File: config.mk
export PLATFORM = asap7
export DESIGN_NAME = sdram_ex_chk_lfsr8
export DESIGN_NICKNAME = d
export VERILOG_FILES = /design/src/rtl/sdram_ex_pkg.sv /design/src/rtl/sdram_ex_chk_lfsr8.sv
export SDC_FILE = /design/constraint.sdc
export NUM_CORES = 1
export LEC_CHECK = 0
export ABC_AREA = 1
export ABC_CLOCK_PERIOD_IN_PS = 101
export BUFFER_PORTS_ARGS = -buffer_cell BUFx4_ASAP7_75t_R
export CAP_MARGIN = 20
export CORE_AREA = 1.2 1.2 5.3 5.5
export CORNER = BC
export DETAILED_ROUTE_END_ITERATION = 7
export DIE_AREA = 0 0 6.5 6.7
export PLACE_DENSITY = 0.65
export SLEW_MARGIN = 20
export SYNTH_ARGS = -nofsm -noshare
export SYNTH_HDL_FRONTEND = slang
export SYNTH_SLANG_ARGS = --single-unit
File: constraint.sdc
# times in ps, capacitances in fF
create_clock -name clk -period 101 [get_ports clk]
set_input_delay 30.3 -clock clk [delete_from_list [all_inputs] [get_ports clk]]
set_output_delay 30.3 -clock clk [all_outputs]
set_load 3 [all_outputs]
File: src/rtl/sdram_ex_pkg.sv
// Shared types and constants for the SDRAM example-design read checker.
// The lane LFSR step lives here so every user agrees on the polynomial.
package sdram_ex_pkg;

    localparam int LFSR_W = 8;
    localparam int CNT_W  = 16;
    localparam logic [CNT_W-1:0] ERR_SAT = 16'hFFFF;

    typedef enum logic [1:0] {
        ST_IDLE = 2'd0,
        ST_RUN  = 2'd1,
        ST_DONE = 2'd2
    } chk_state_t;

    // Galois step, taps 0x1D: q7 feeds back into bits 0, 2, 3 and 4.
    function automatic logic [LFSR_W-1:0] lfsr8_step(input logic [LFSR_W-1:0] q);
        lfsr8_step = {q[6], q[5], q[4], q[3] ^ q[7], q[2] ^ q[7], q[1] ^ q[7], q[0], q[7]};
    endfunction

endpackage

File: src/rtl/sdram_ex_chk_lfsr8.sv
// One byte lane of the expected-pattern generator.
// load has priority over step; reset returns the lane to its seed.
module sdram_ex_chk_lfsr8
    import sdram_ex_pkg::*;
#(
    parameter logic [LFSR_W-1:0] SEED = 8'h00
) (
    input  logic              clk,
    input  logic              reset,
    input  logic              load,
    input  logic              step,
    output logic [LFSR_W-1:0] state
);

    logic [LFSR_W-1:0] state_q;
    logic [LFSR_W-1:0] state_d;

    always_comb begin
        state_d = state_q;
        if (load) begin
            state_d = SEED;
        end else if (step) begin
            state_d = lfsr8_step(state_q);
        end
    end

    always_ff @(posedge clk or posedge reset) begin
        if (reset) begin
            state_q <= SEED;
        end else begin
            state_q <= state_d;
        end
    end

    assign state = state_q;

endmodule

File: asap7_excerpts/config.mk
# Some lines of asap7/config.mk
# The design's config.mk overrides what is set with ?=.
export DONT_USE_CELLS          = *x1p*_ASAP7* *xp*_ASAP7*
export DONT_USE_CELLS          += SDF* ICG*
export IO_PLACER_H             ?= M4
export IO_PLACER_V             ?= M5
export MIN_ROUTING_LAYER       ?= M2
export MIN_CLK_ROUTING_LAYER   ?= M4
export MAX_ROUTING_LAYER       ?= M7
File: asap7_excerpts/tech.lef
# Some lines of asap7/lef/asap7_tech_1x_201209.lef
LAYER M1
  TYPE ROUTING ;
  DIRECTION VERTICAL ;
  PITCH 0.036 ;
  WIDTH 0.018 ;
END M1
LAYER M2
  TYPE ROUTING ;
  DIRECTION HORIZONTAL ;
  WIDTH 0.018 ;
  PITCH 0.045 0.036 ;
END M2
LAYER M3
  TYPE ROUTING ;
  DIRECTION VERTICAL ;
  PITCH 0.036 ;
  WIDTH 0.018 ;
END M3
LAYER M4
  TYPE ROUTING ;
  DIRECTION HORIZONTAL ;
  PITCH 0.048 ;
  WIDTH 0.024 ;
END M4
LAYER M5
  TYPE ROUTING ;
  DIRECTION VERTICAL ;
  PITCH 0.048 ;
  WIDTH 0.024 ;
END M5
LAYER M6
  TYPE ROUTING ;
  DIRECTION HORIZONTAL ;
  PITCH 0.064 ;
  WIDTH 0.032 ;
END M6
LAYER M7
  TYPE ROUTING ;
  DIRECTION VERTICAL ;
  PITCH 0.064 ;
  WIDTH 0.032 ;
  TYPE ROUTING ;
  DIRECTION VERTICAL ;
END M7
# Some lines of asap7/lef/asap7sc7p5t_28_R_1x_220121a.lef
SITE asap7sc7p5t
  CLASS CORE ;
  SIZE 0.054 BY 0.270 ;
END asap7sc7p5t
File: asap7_excerpts/setRC.tcl
# Some lines of asap7/setRC.tcl
# kohm/um and fF/um, for estimates until the routed wires are extracted.
set_layer_rc -layer M2 -resistance 4.62311E-02 -capacitance 1.84542E-01
set_layer_rc -layer M3 -resistance 3.63251E-02 -capacitance 1.53955E-01
set_layer_rc -layer M4 -resistance 2.03083E-02 -capacitance 1.89434E-01
set_layer_rc -layer M5 -resistance 1.93005E-02 -capacitance 1.71593E-01
set_layer_rc -layer M6 -resistance 1.18619E-02 -capacitance 1.76146E-01
set_layer_rc -layer M7 -resistance 1.25311E-02 -capacitance 1.47030E-01
set_wire_rc -signal -resistance 3.23151E-02 -capacitance 1.73323E-01
set_wire_rc -clock -resistance 5.13971E-02 -capacitance 1.44549E-01
File: asap7_excerpts/cells.lib
/* An excerpt, not the whole library; the values are those that the flow read. Cells: for some kinds
   of gate, the type with the most instances after synthesis of the first run. It also covers part
   of the worst setup path after layout of the first run. Some of that path's arcs have their delay
   table, with only the index points near the path's slews and loads. The other tables are samples,
   cut to their first index points. Units and nominal conditions, the same in each file, are given
   once. Other cells, attributes and tables are omitted. */
/* asap7/lib/NLDM/asap7sc7p5t_INVBUF_RVT_FF_nldm_220122.lib.gz */
library (asap7sc7p5t_INVBUF_RVT_FF_nldm_211120) {
  delay_model : table_lookup;
  capacitive_load_unit (1,ff);
  leakage_power_unit : "1pW";
  time_unit : "1ps";
  voltage_unit : "1V";
  nom_temperature : 0;
  nom_voltage : 0.77;
  operating_conditions (PVT_0P77V_0C) {
    process : 1;
    temperature : 0;
    voltage : 0.77;
  }
  lu_table_template (delay_template_7x7_x1) {
    variable_1 : input_net_transition;
    variable_2 : total_output_net_capacitance;
  }
  cell (BUFx4f_ASAP7_75t_R) {
    area : 0.11664;
    pin (Y) {
      direction : output;
      function : "A";
      timing () {
        related_pin : "A";
        timing_sense : positive_unate;
        timing_type : combinational;
        cell_rise (delay_template_7x7_x1) {
          index_1 ("5, 10, 20");
          index_2 ("2.88, 5.76, 11.52");
          values ( \
            "12.3425, 14.6753, 18.7598", \
            "13.8758, 16.171, 20.2855", \
            "16.5135, 18.815, 22.9114" \
          );
        }
      }
    }
    pin (A) {
      direction : input;
      capacitance : 1.08995;
    }
  }
  cell (INVx1_ASAP7_75t_R) {
    area : 0.04374;
    leakage_power () {
      value : 32.6162;
    }
    pin (Y) {
      direction : output;
      function : "!A";
      timing () {
        related_pin : "A";
        timing_sense : negative_unate;
        timing_type : combinational;
        cell_rise (delay_template_7x7_x1) {
          index_1 ("20, 40");
          index_2 ("0.72, 1.44, 2.88, 5.76");
          values ( \
            "8.68634, 11.5546, 16.0743, 23.6779", \
            "11.5826, 15.3862, 21.4407, 30.6086" \
          );
        }
      }
    }
    pin (A) {
      direction : input;
      capacitance : 0.683716;
    }
  }
}
/* asap7/lib/NLDM/asap7sc7p5t_OA_RVT_FF_nldm_211120.lib.gz */
library (asap7sc7p5t_OA_RVT_FF_nldm_211120) {
  power_lut_template (power_template_7x7_x1) {
    variable_1 : input_transition_time;
    variable_2 : total_output_net_capacitance;
  }
  cell (OAI21x1_ASAP7_75t_R) {
    area : 0.11664;
    leakage_power () {
      value : 91.5746;
    }
    pin (Y) {
      direction : output;
      function : "(!A1 * !A2) + (!B)";
      internal_power () {
        related_pin : "B";
        when : "(!A1 * A2)";
        rise_power (power_template_7x7_x1) {
          index_1 ("5, 10, 20");
          index_2 ("0.72, 1.44, 2.88");
          values ( \
            "0.448331, 0.457, 0.469057", \
            "0.437945, 0.443176, 0.454229", \
            "0.438069, 0.442039, 0.446175" \
          );
        }
      }
    }
    pin (A1) {
      direction : input;
      capacitance : 1.23921;
    }
    pin (A2) {
      direction : input;
      capacitance : 1.07892;
    }
    pin (B) {
      direction : input;
      capacitance : 1.37889;
    }
  }
}
/* asap7/lib/NLDM/asap7sc7p5t_SIMPLE_RVT_FF_nldm_211120.lib.gz */
library (asap7sc7p5t_SIMPLE_RVT_FF_nldm_250407) {
  cell (NAND2x1_ASAP7_75t_R) {
    area : 0.08748;
    cell_leakage_power : 73.0228;
    leakage_power () {
      value : 73.0228;
    }
    pin (Y) {
      direction : output;
      function : "(!A) + (!B)";
    }
    pin (A) {
      direction : input;
      capacitance : 1.07898;
    }
    pin (B) {
      direction : input;
      capacitance : 1.08055;
    }
  }
  cell (NOR2x1_ASAP7_75t_R) {
    area : 0.08748;
    cell_leakage_power : 45.8729;
    leakage_power () {
      value : 45.8729;
    }
    pin (Y) {
      direction : output;
      function : "(!A * !B)";
    }
    pin (A) {
      direction : input;
      capacitance : 1.08944;
    }
    pin (B) {
      direction : input;
      capacitance : 1.10419;
    }
  }
}
/* asap7/lib/NLDM/asap7sc7p5t_SEQ_RVT_FF_nldm_220123.lib */
library (asap7sc7p5t_SEQ_RVT_FF_nldm_220123) {
  lu_table_template (delay_template_7x7) {
    variable_1 : input_net_transition;
    variable_2 : total_output_net_capacitance;
  }
  power_lut_template (passive_power_template_7x1) {
    variable_1 : input_transition_time;
  }
  cell (DFFASRHQNx1_ASAP7_75t_R) {
    area : 0.37908;
    leakage_power () {
      value : 190.671;
    }
    pin (QN) {
      direction : output;
      function : "IQN";
      timing () {
        related_pin : "CLK";
        timing_sense : non_unate;
        timing_type : rising_edge;
        cell_fall (delay_template_7x7) {
          index_1 ("10, 20");
          index_2 ("0.72, 1.44, 2.88");
          values ( \
            "38.0546, 41.9779, 48.2945", \
            "40.8568, 44.7739, 51.0991" \
          );
        }
      }
    }
    pin (CLK) {
      direction : input;
      capacitance : 0.503152;
      internal_power () {
        when : "(!D * !RESETN * !SETN * !QN)";
        rise_power (passive_power_template_7x1) {
          index_1 ("5, 10, 20");
          values ( \
            "0.3345, 0.32966, 0.324972" \
          );
        }
      }
    }
    pin (D) {
      direction : input;
      capacitance : 0.623429;
    }
    pin (RESETN) {
      direction : input;
      capacitance : 0.802909;
    }
    pin (SETN) {
      direction : input;
      capacitance : 1.16446;
    }
    ff (IQN,IQNN) {
      clear : "!SETN";
      clocked_on : "CLK";
      next_state : "!D";
      preset : "!RESETN";
    }
  }
}
[Cells and area after synthesis of the first run, for the excerpt's cell types]
Instances and area
  INVx1: number 10, area of all instances 0.437 um^2
  DFFASRHQNx1: number 8, area of all instances 3.033 um^2
  NAND2x1: number 8, area of all instances 0.700 um^2
  OAI21x1: number 7, area of all instances 0.816 um^2
  NOR2x1: number 4, area of all instances 0.350 um^2
  types not in the excerpt (6): number 8, area of all instances 0.977 um^2
  all cells: number 45, area of all instances 6.313 um^2

[Cell delays on the worst setup path of the routed design of the first run]
Extracted parasitics: loads include the wires, and delays are computed at the effective capacitance, not at the whole load.
Launch
  path kind: register to output
  clock arrival at the launching flip-flop: 27.7 ps
Arcs
  DFFASRHQNx1: pins CLK -> QN, edges rise -> fall, input wire delay 0.0 ps, input slew 11.3 ps, fanout 2, output load 2.05 fF, cell delay 44.9 ps
  INVx1: pins A -> Y, edges fall -> rise, input wire delay 0.3 ps, input slew 23.1 ps, fanout 2, output load 1.90 fF, cell delay 13.6 ps
  BUFx4f: pins A -> Y, edges rise -> rise, input wire delay 0.1 ps, input slew 17.3 ps, fanout 1, output load 3.25 fF, cell delay 15.9 ps
End of the path
  arrival: 103.0 ps
  required time: 70.7 ps
  path slack: -32.3 ps

==> summary.md, run 1 <==
| Metric | Value |
|---|---|
| Levels on crit path | 2 |
| Setup skew after layout | 1.25 ps |
| Xor-xnor portion of the synthesized cell area | 0.0762 |
| Area share of and/or/nand/nor cells after synthesis | 0.189 |
| Clk network pwr share | 0.383 |
| Diodes inserted | 0 |
| CP Capture Type | primary output |
| Max clock buf depth | 2 |
| Status | finished with violations |
| Register area share after synthesis | 0.480 |
| Slowest CP cell | DFFASRHQNx1 |
| Final nets | 90 |
| Synth Register Bits | 8 |
| Vias | 481 |
| Reg area | 3.03 µm² |
| Max FFs per register | 8 |
| Adder-cell share of the synthesized area | 0 |
| Slew Limit Fails | 0 |
| Switching Power | 71.7 µW |
| Root buffer cell | BUFx2 |
| Final setup fails | 11 |
| Most common cell after layout, fill and taps aside | BUFx3 |
| All-Layer GR Usage | 0.0416 |
| Area of the multi-input gates | 2.83 µm² |
| Setup TNS | -256 ps |
| Count of different cell masters after synthesis | 11 |
| DR vias/cell | 4.22 |
| Filler Cell Count | 101 |
| Gp weighted congestion | 0.458 |
| Largest family of logic cells by synthesized area | simple AND/OR/NAND/NOR gates |
| Worst EP arrival | 103 ps |
| Max VDD drop | 4.32 mV |
| Fin crit share | 1.32 |
| Max_slew headroom | 0.849 |
| CTS Buf Count | 3 |
| Die ar. | 43.6 µm² |
| Largest net degree at the start of global routing | 9 |
| Worst-path clk slew | 11 ps |
| Area growth from synthesis to layout | 70.2% |
| Worst-Skew Late Latency | 28 ps |
| Share of layout cells above drive strength 1 | 0.524 |
| Fin Hold WS | 17.0 ps |
| Area share of the largest cell type after synthesis | 0.480 |
| RSZ-0062 raised after global routing | yes |
| Static Leak | 0.00671 µW |
| Worst-Margin Slew | 48.4 ps |
| TritonCTS clock tree | built |
| Most frequent cells in the layout | 19 x BUFx3, 9 x INVx1, 8 x DFFASRHQNx1, 8 x TIEHIx1 |
| Final Hold Fails | 0 |
| I/O pins | 12 |
| Critical path's top delay family | flip-flops |
| Worst path buffer plus inverter count | 2 |
| Initial detailed-routing violation count | 1 |
| Clock Sinks | 8 |
| Pwr dens | 19,500 mW/mm² |
| Post-DP HPWL | 87.8 µm |
| Syn avg cell area | 0.140 µm² |
| Path depth of the worst reg2reg path | 3 |
| Core area | 16.4 µm² |
| Global-route wire length before repair | 211 µm |
| Tmin final | 133 ps |
| CP max FO | 2 |
| Share of total power in sequential cells | 0.360 |
| Setup ws final | -32.3 ps |
| Worst min path class | in2async |
| Initial Util | 0.385 |
| Compound-Gate Fraction of Synth Area | 0.145 |
| Mapped Cells | 45 |
| Max Fclk | 7500 MHz |
| Placed Cells | 104 |
| H-tree levels | 1 |
| Die W | 6.50 µm |
| PortBufs | 11 |
| Die height | 6.70 µm |
| Worst setup SP type | register |
| Drt drc | 0 |
| Remaining Overflow, GRT | 0 |
| Violated checks | setup timing |
| Sw Ratio | 0.342 |
| Comb pwr share | 0.256 |
| P_int | 138 µW |
| Synth area leader | DFFASRHQNx1 |
| Standard-cell rows | 15 |
| Mapped Area | 6.31 µm² |
| Routed wire length per instance | 1.02 µm |
| Vias in the first global route | 493 |
| Synth Warn # | 1 |
| Layout Cells excl Fill | 114 |
| Final ANT Viol Nets | 0 |
| Max Cap Violations | 0 |
| Critical path, cell by cell | INVx1, BUFx4f |
| CP max stage delay | 45 ps |
| Final WL | 116 µm |
| Worst path required time | 71 ps |
| Top cells by area, synth | DFFASRHQNx1 48%, OAI21x1 13%, NAND2x1 11% |
| Pre-antenna DRT Iters | 3 |
| Final core utilization | 0.655 |
| WS Path Type | reg2out |
synthesized netlist by cell type (all sizes together):
master	number
OAI21	7
NOR2	5
TIEHI	1
NAND2	8
BUF	1
INV	11
DFFASRHQN	8
XNOR2	3
OA21	1
final cells by class:
class                   count  share of cell area
clock buffers               3              0.0204
tie cells                   8              0.0326
repair buffers             30               0.273
multi-input cells          24               0.263
flip-flops and latches      8               0.282
inverters                  11              0.0475
well taps                  30              0.0814
worst paths after layout:
check | from | slack (ps) | end
max in group asynchronous | reset | 74 | state[5]
worst min register to register | state[6] | 51 | state[7]
worst max register to register | state[7] | -12 | state[3]
worst max-delay path | state[2] | -32 | state[2]
min in group clk | step | 24 | state[1]
worst min-delay path | reset | 17 | state[6]
worst register-to-register path, delay by kind of cell, from the launching register on:
| kind | cells | stage delay [ps] |
|---|---|---|
| xor gates and xnor gates | 1 | 26 |
| buffers and inverters | 1 | 19 |
| AOI/OAI and AO/OA | 1 | 9 |
| DFF | 1 | 45 |
power by group through the flow:
| stage | registers, µW | clock network (µW) | logic [µW] |
|---|---|---|---|
| 5_1_grt | 75.6 | 87.1 | 56.3 |
| 4_1_cts | 75.5 | 81.0 | 53.3 |
| 3_5_place_dp | 77.4 | 0 | 46.5 |
| 3_3_place_gp | 77.3 | 0 | 46.3 |
| 2_1_floorplan | 78.2 | 0 | 27.7 |
| 6_report | 75.5 | 80.3 | 53.7 |
kinds of logic (layout without fill, tap and decap cells):
| group | count (synthesis) | after routing |
|---|---|---|
| other cells | 1 | 8 |
| buf+inv | 12 | 44 |
| flops | 8 | 8 |
| xor+xnor | 3 | 3 |
| simple gates | 13 | 13 |
| compound gates | 8 | 8 |
layer usage:
metal  GRT usage  vias up  wire (µm)
M6             0        0          0
M3        0.0755       33         56
M5        0.0247        0          6
M7             0        -          0
M2        0.0779      238         40
M4        0.0291       10         14
M1             -      200          -
metrics by stage:
| step | worst slack, ps | cell area (µm²) | total power [µW] |
|---|---|---|---|
| 3_5_place_dp | -9.82 | 9.54 | 124 |
| 3_3_place_gp | -9.30 | 9.54 | 124 |
| 5_1_grt | -35.7 | 10.7 | 219 |
| 6_report | -32.3 | 10.7 | 210 |
| 4_1_cts | -31.5 | 10.8 | 210 |
| 2_1_floorplan | -6.36 | 6.63 | 106 |
timing repair:
action                                  CTS  global route
endpoints found under the setup margin   11            14
setup buffers                             8             3
hold buffers                              0             0
resized for setup                        12             2
pin swaps                                 0             2
Power figures use the tool's default switching activity.
==> run 2: changes to the inputs <==
==> constraint.sdc (replaced) <==
# times in ps, capacitances in fF
create_clock -name clk -period 101 [get_ports clk]
set_input_delay 30.3 -clock clk [delete_from_list [all_inputs] [get_ports clk]]
set_output_delay 30.3 -clock clk [all_outputs]
set_load 2 [all_outputs]
==> run 2 against run 1 <==
  * The run still ends with setup timing unresolved
  * Critical path depth unchanged
  * Global-route usage up 0.22 points
  * Sequential power about the same
  * Combinational power up 1%
  * Count of clock-buffer cells in the layout unchanged
  * First-iteration DRC count rose to 9.0 times the previous value
==> summary.md, run 2 (synthesized netlist as in run 1, its figures left out) <==
| Metric | Value |
|---|---|
| Reg2Reg Setup Slack | -17 ps (was -12 ps) |
| M3 WL | 61 µm (was 56 µm) |
| Max Cap Violations | 0 (unchanged) |
| DR vias/cell | 4.27 (was 4.22) |
| All-Layer GR Usage | 0.0438 (was 0.0416) |
| Placed inst area | 9.52 µm² (was 9.54 µm²) |
| Worst-path clk slew | 12 ps (was 11 ps) |
| Pwr dens | 19,200 mW/mm² (was 19,500 mW/mm²) |
| Final core utilization | 0.672 (was 0.655) |
| RSZ-0062 raised after global routing | yes (unchanged) |
| Filler Cell Count | 90 (was 101) |
| H-tree levels | 1 (unchanged) |
| M2 WL | 42 µm (was 40 µm) |
| Initial detailed-routing violation count | 9 (was 1) |
| Max clock buf depth | 2 (unchanged) |
| Worst setup SP type | register (unchanged) |
| Area growth from synthesis to layout | 74.6% (was 70.2%) |
| Drt drc | 0 (unchanged) |
| Die W | 6.50 µm (unchanged) |
| Static Leak | 0.00730 µW (was 0.00671 µW) |
| Violated checks | setup timing (unchanged) |
| Standard-cell rows | 15 (unchanged) |
| Final Hold Fails | 0 (unchanged) |
| Hold buffer count at CTS | 0 (unchanged) |
| Setup skew after layout | 1.43 ps (was 1.25 ps) |
| CP max FO | 2 (unchanged) |
| Reg area | 3.03 µm² (unchanged) |
| Status | finished with violations (unchanged) |
| TritonCTS clock tree | built (unchanged) |
| Core area | 16.4 µm² (unchanged) |
| Post-DP HPWL | 88.6 µm (was 87.8 µm) |
| Clock Sinks | 8 (unchanged) |
| Initial Util | 0.385 (unchanged) |
| Die height | 6.70 µm (unchanged) |
| Max_slew headroom | 0.842 (was 0.849) |
| CP Capture Type | primary output (unchanged) |
| Tmin final | 132 ps (was 133 ps) |
| Max Fclk | 7560 MHz (was 7500 MHz) |
| I/O pins | 12 (unchanged) |
| Worst-Margin Slew | 50.7 ps (was 48.4 ps) |
| Final setup fails | 13 (was 11) |
| Final WL | 121 µm (was 116 µm) |
| Slew Limit Fails | 0 (unchanged) |
| Fin crit share | 1.31 (was 1.32) |
| Die ar. | 43.6 µm² (unchanged) |
| CTS Buf Count | 3 (unchanged) |
| Worst EP arrival | 102 ps (was 103 ps) |
| WS Path Type | reg2out (unchanged) |
| Setup ws final | -31.3 ps (was -32.3 ps) |
| Global-route wire length before repair | 227 µm (was 211 µm) |
| M4 wire len | 10 µm (was 14 µm) |
| Routed wire length per instance | 1.03 µm (was 1.02 µm) |
| Gp weighted congestion | 0.459 (was 0.458) |
| Vias | 500 (was 481) |
| Area of the multi-input gates | 2.77 µm² (was 2.83 µm²) |
| Final ANT Viol Nets | 0 (unchanged) |
| Vias in the first global route | 570 (was 493) |
| Remaining Overflow, GRT | 0 (unchanged) |
| Root buffer cell | BUFx2 (unchanged) |
| Share of layout cells above drive strength 1 | 0.517 (was 0.524) |
| Most frequent cells in the layout | 20 x BUFx3, 10 x INVx1, 8 x BUFx4f, 8 x DFFASRHQNx1, 8 x TIEHIx1 (was 19 x BUFx3, 9 x INVx1, 8 x DFFASRHQNx1, 8 x TIEHIx1) |
| Most common cell after layout, fill and taps aside | BUFx3 (unchanged) |
| Worst min path class | in2async (unchanged) |
| Fin Hold WS | 17.2 ps (was 17.0 ps) |
| Pre-antenna DRT Iters | 2 (was 3) |
| Diodes inserted | 0 (unchanged) |
| Largest net degree at the start of global routing | 9 (unchanged) |
| Max VDD drop | 5.11 mV (was 4.32 mV) |
| Worst-Skew Late Latency | 28 ps (about the same) |
| Max FFs per register | 8 (unchanged) |
| Final nets | 93 (was 90) |
| Max Used Layer | M5 (unchanged) |
| Worst path required time | 71 ps (about the same) |
| PortBufs | 11 (unchanged) |
| Design area | 11.0 µm² (was 10.7 µm²) |
[run 2: power by group]
part	internal, µW	total, µW	switching, µW
registers	73.6	75.4	1.76
clock network	39.9	82.4	42.5
logic	26.0	54.3	28.2
[run 2: path summary, 6_finish.rpt]
kind,cells after the start,endpoint,start
worst max-delay path,2,state[3],state[3]
worst min-delay path,2,state[7],reset
worst max register to register,4,state[4],state[7]
worst min register to register,2,state[7],state[6]
max in group asynchronous,2,state[0],reset
min in group clk,3,state[5],step
[run 2: final cells by class]
cell class,count,area share
Clock buffer,3,0.0198
Inverter,11,0.0450
Multi-Input combinational cell,24,0.251
Sequential cell,8,0.275
Tap cell,30,0.0794
Tie cell,8,0.0317
Timing Repair Buffer,33,0.298
[run 2: repair_timing]
item                                    in CTS  in global routing
setup buffers                               10                  6
pin swaps                                    3                  4
endpoints found under the setup margin      12                 14
gates resized for setup                     13                  2
[run 2: stage by stage]
step	total power (µW)	setup TNS [ps]	std cells	setup slack, ps
after floorplan	105	-15.2	52	-3.84
after global placement	123	-51.8	104	-8.26
after detailed placement	123	-57.4	104	-10.2
after CTS	211	-272	117	-29.8
after global routing	222	-331	117	-35.4
final	212	-279	117	-31.3
[run 2: routing by layer]
metal | GRT usage | up-vias
M7 | 0 | -
M6 | 0 | 0
M5 | 0.0267 | 0
M4 | 0.0301 | 12
M3 | 0.0861 | 21
M2 | 0.0743 | 261
M1 | - | 206
[run 2: critical path: stages, from the launching register on]
cell and delay, ps:
DFFASRHQNx1 44, INVx1 14, BUFx4f 15
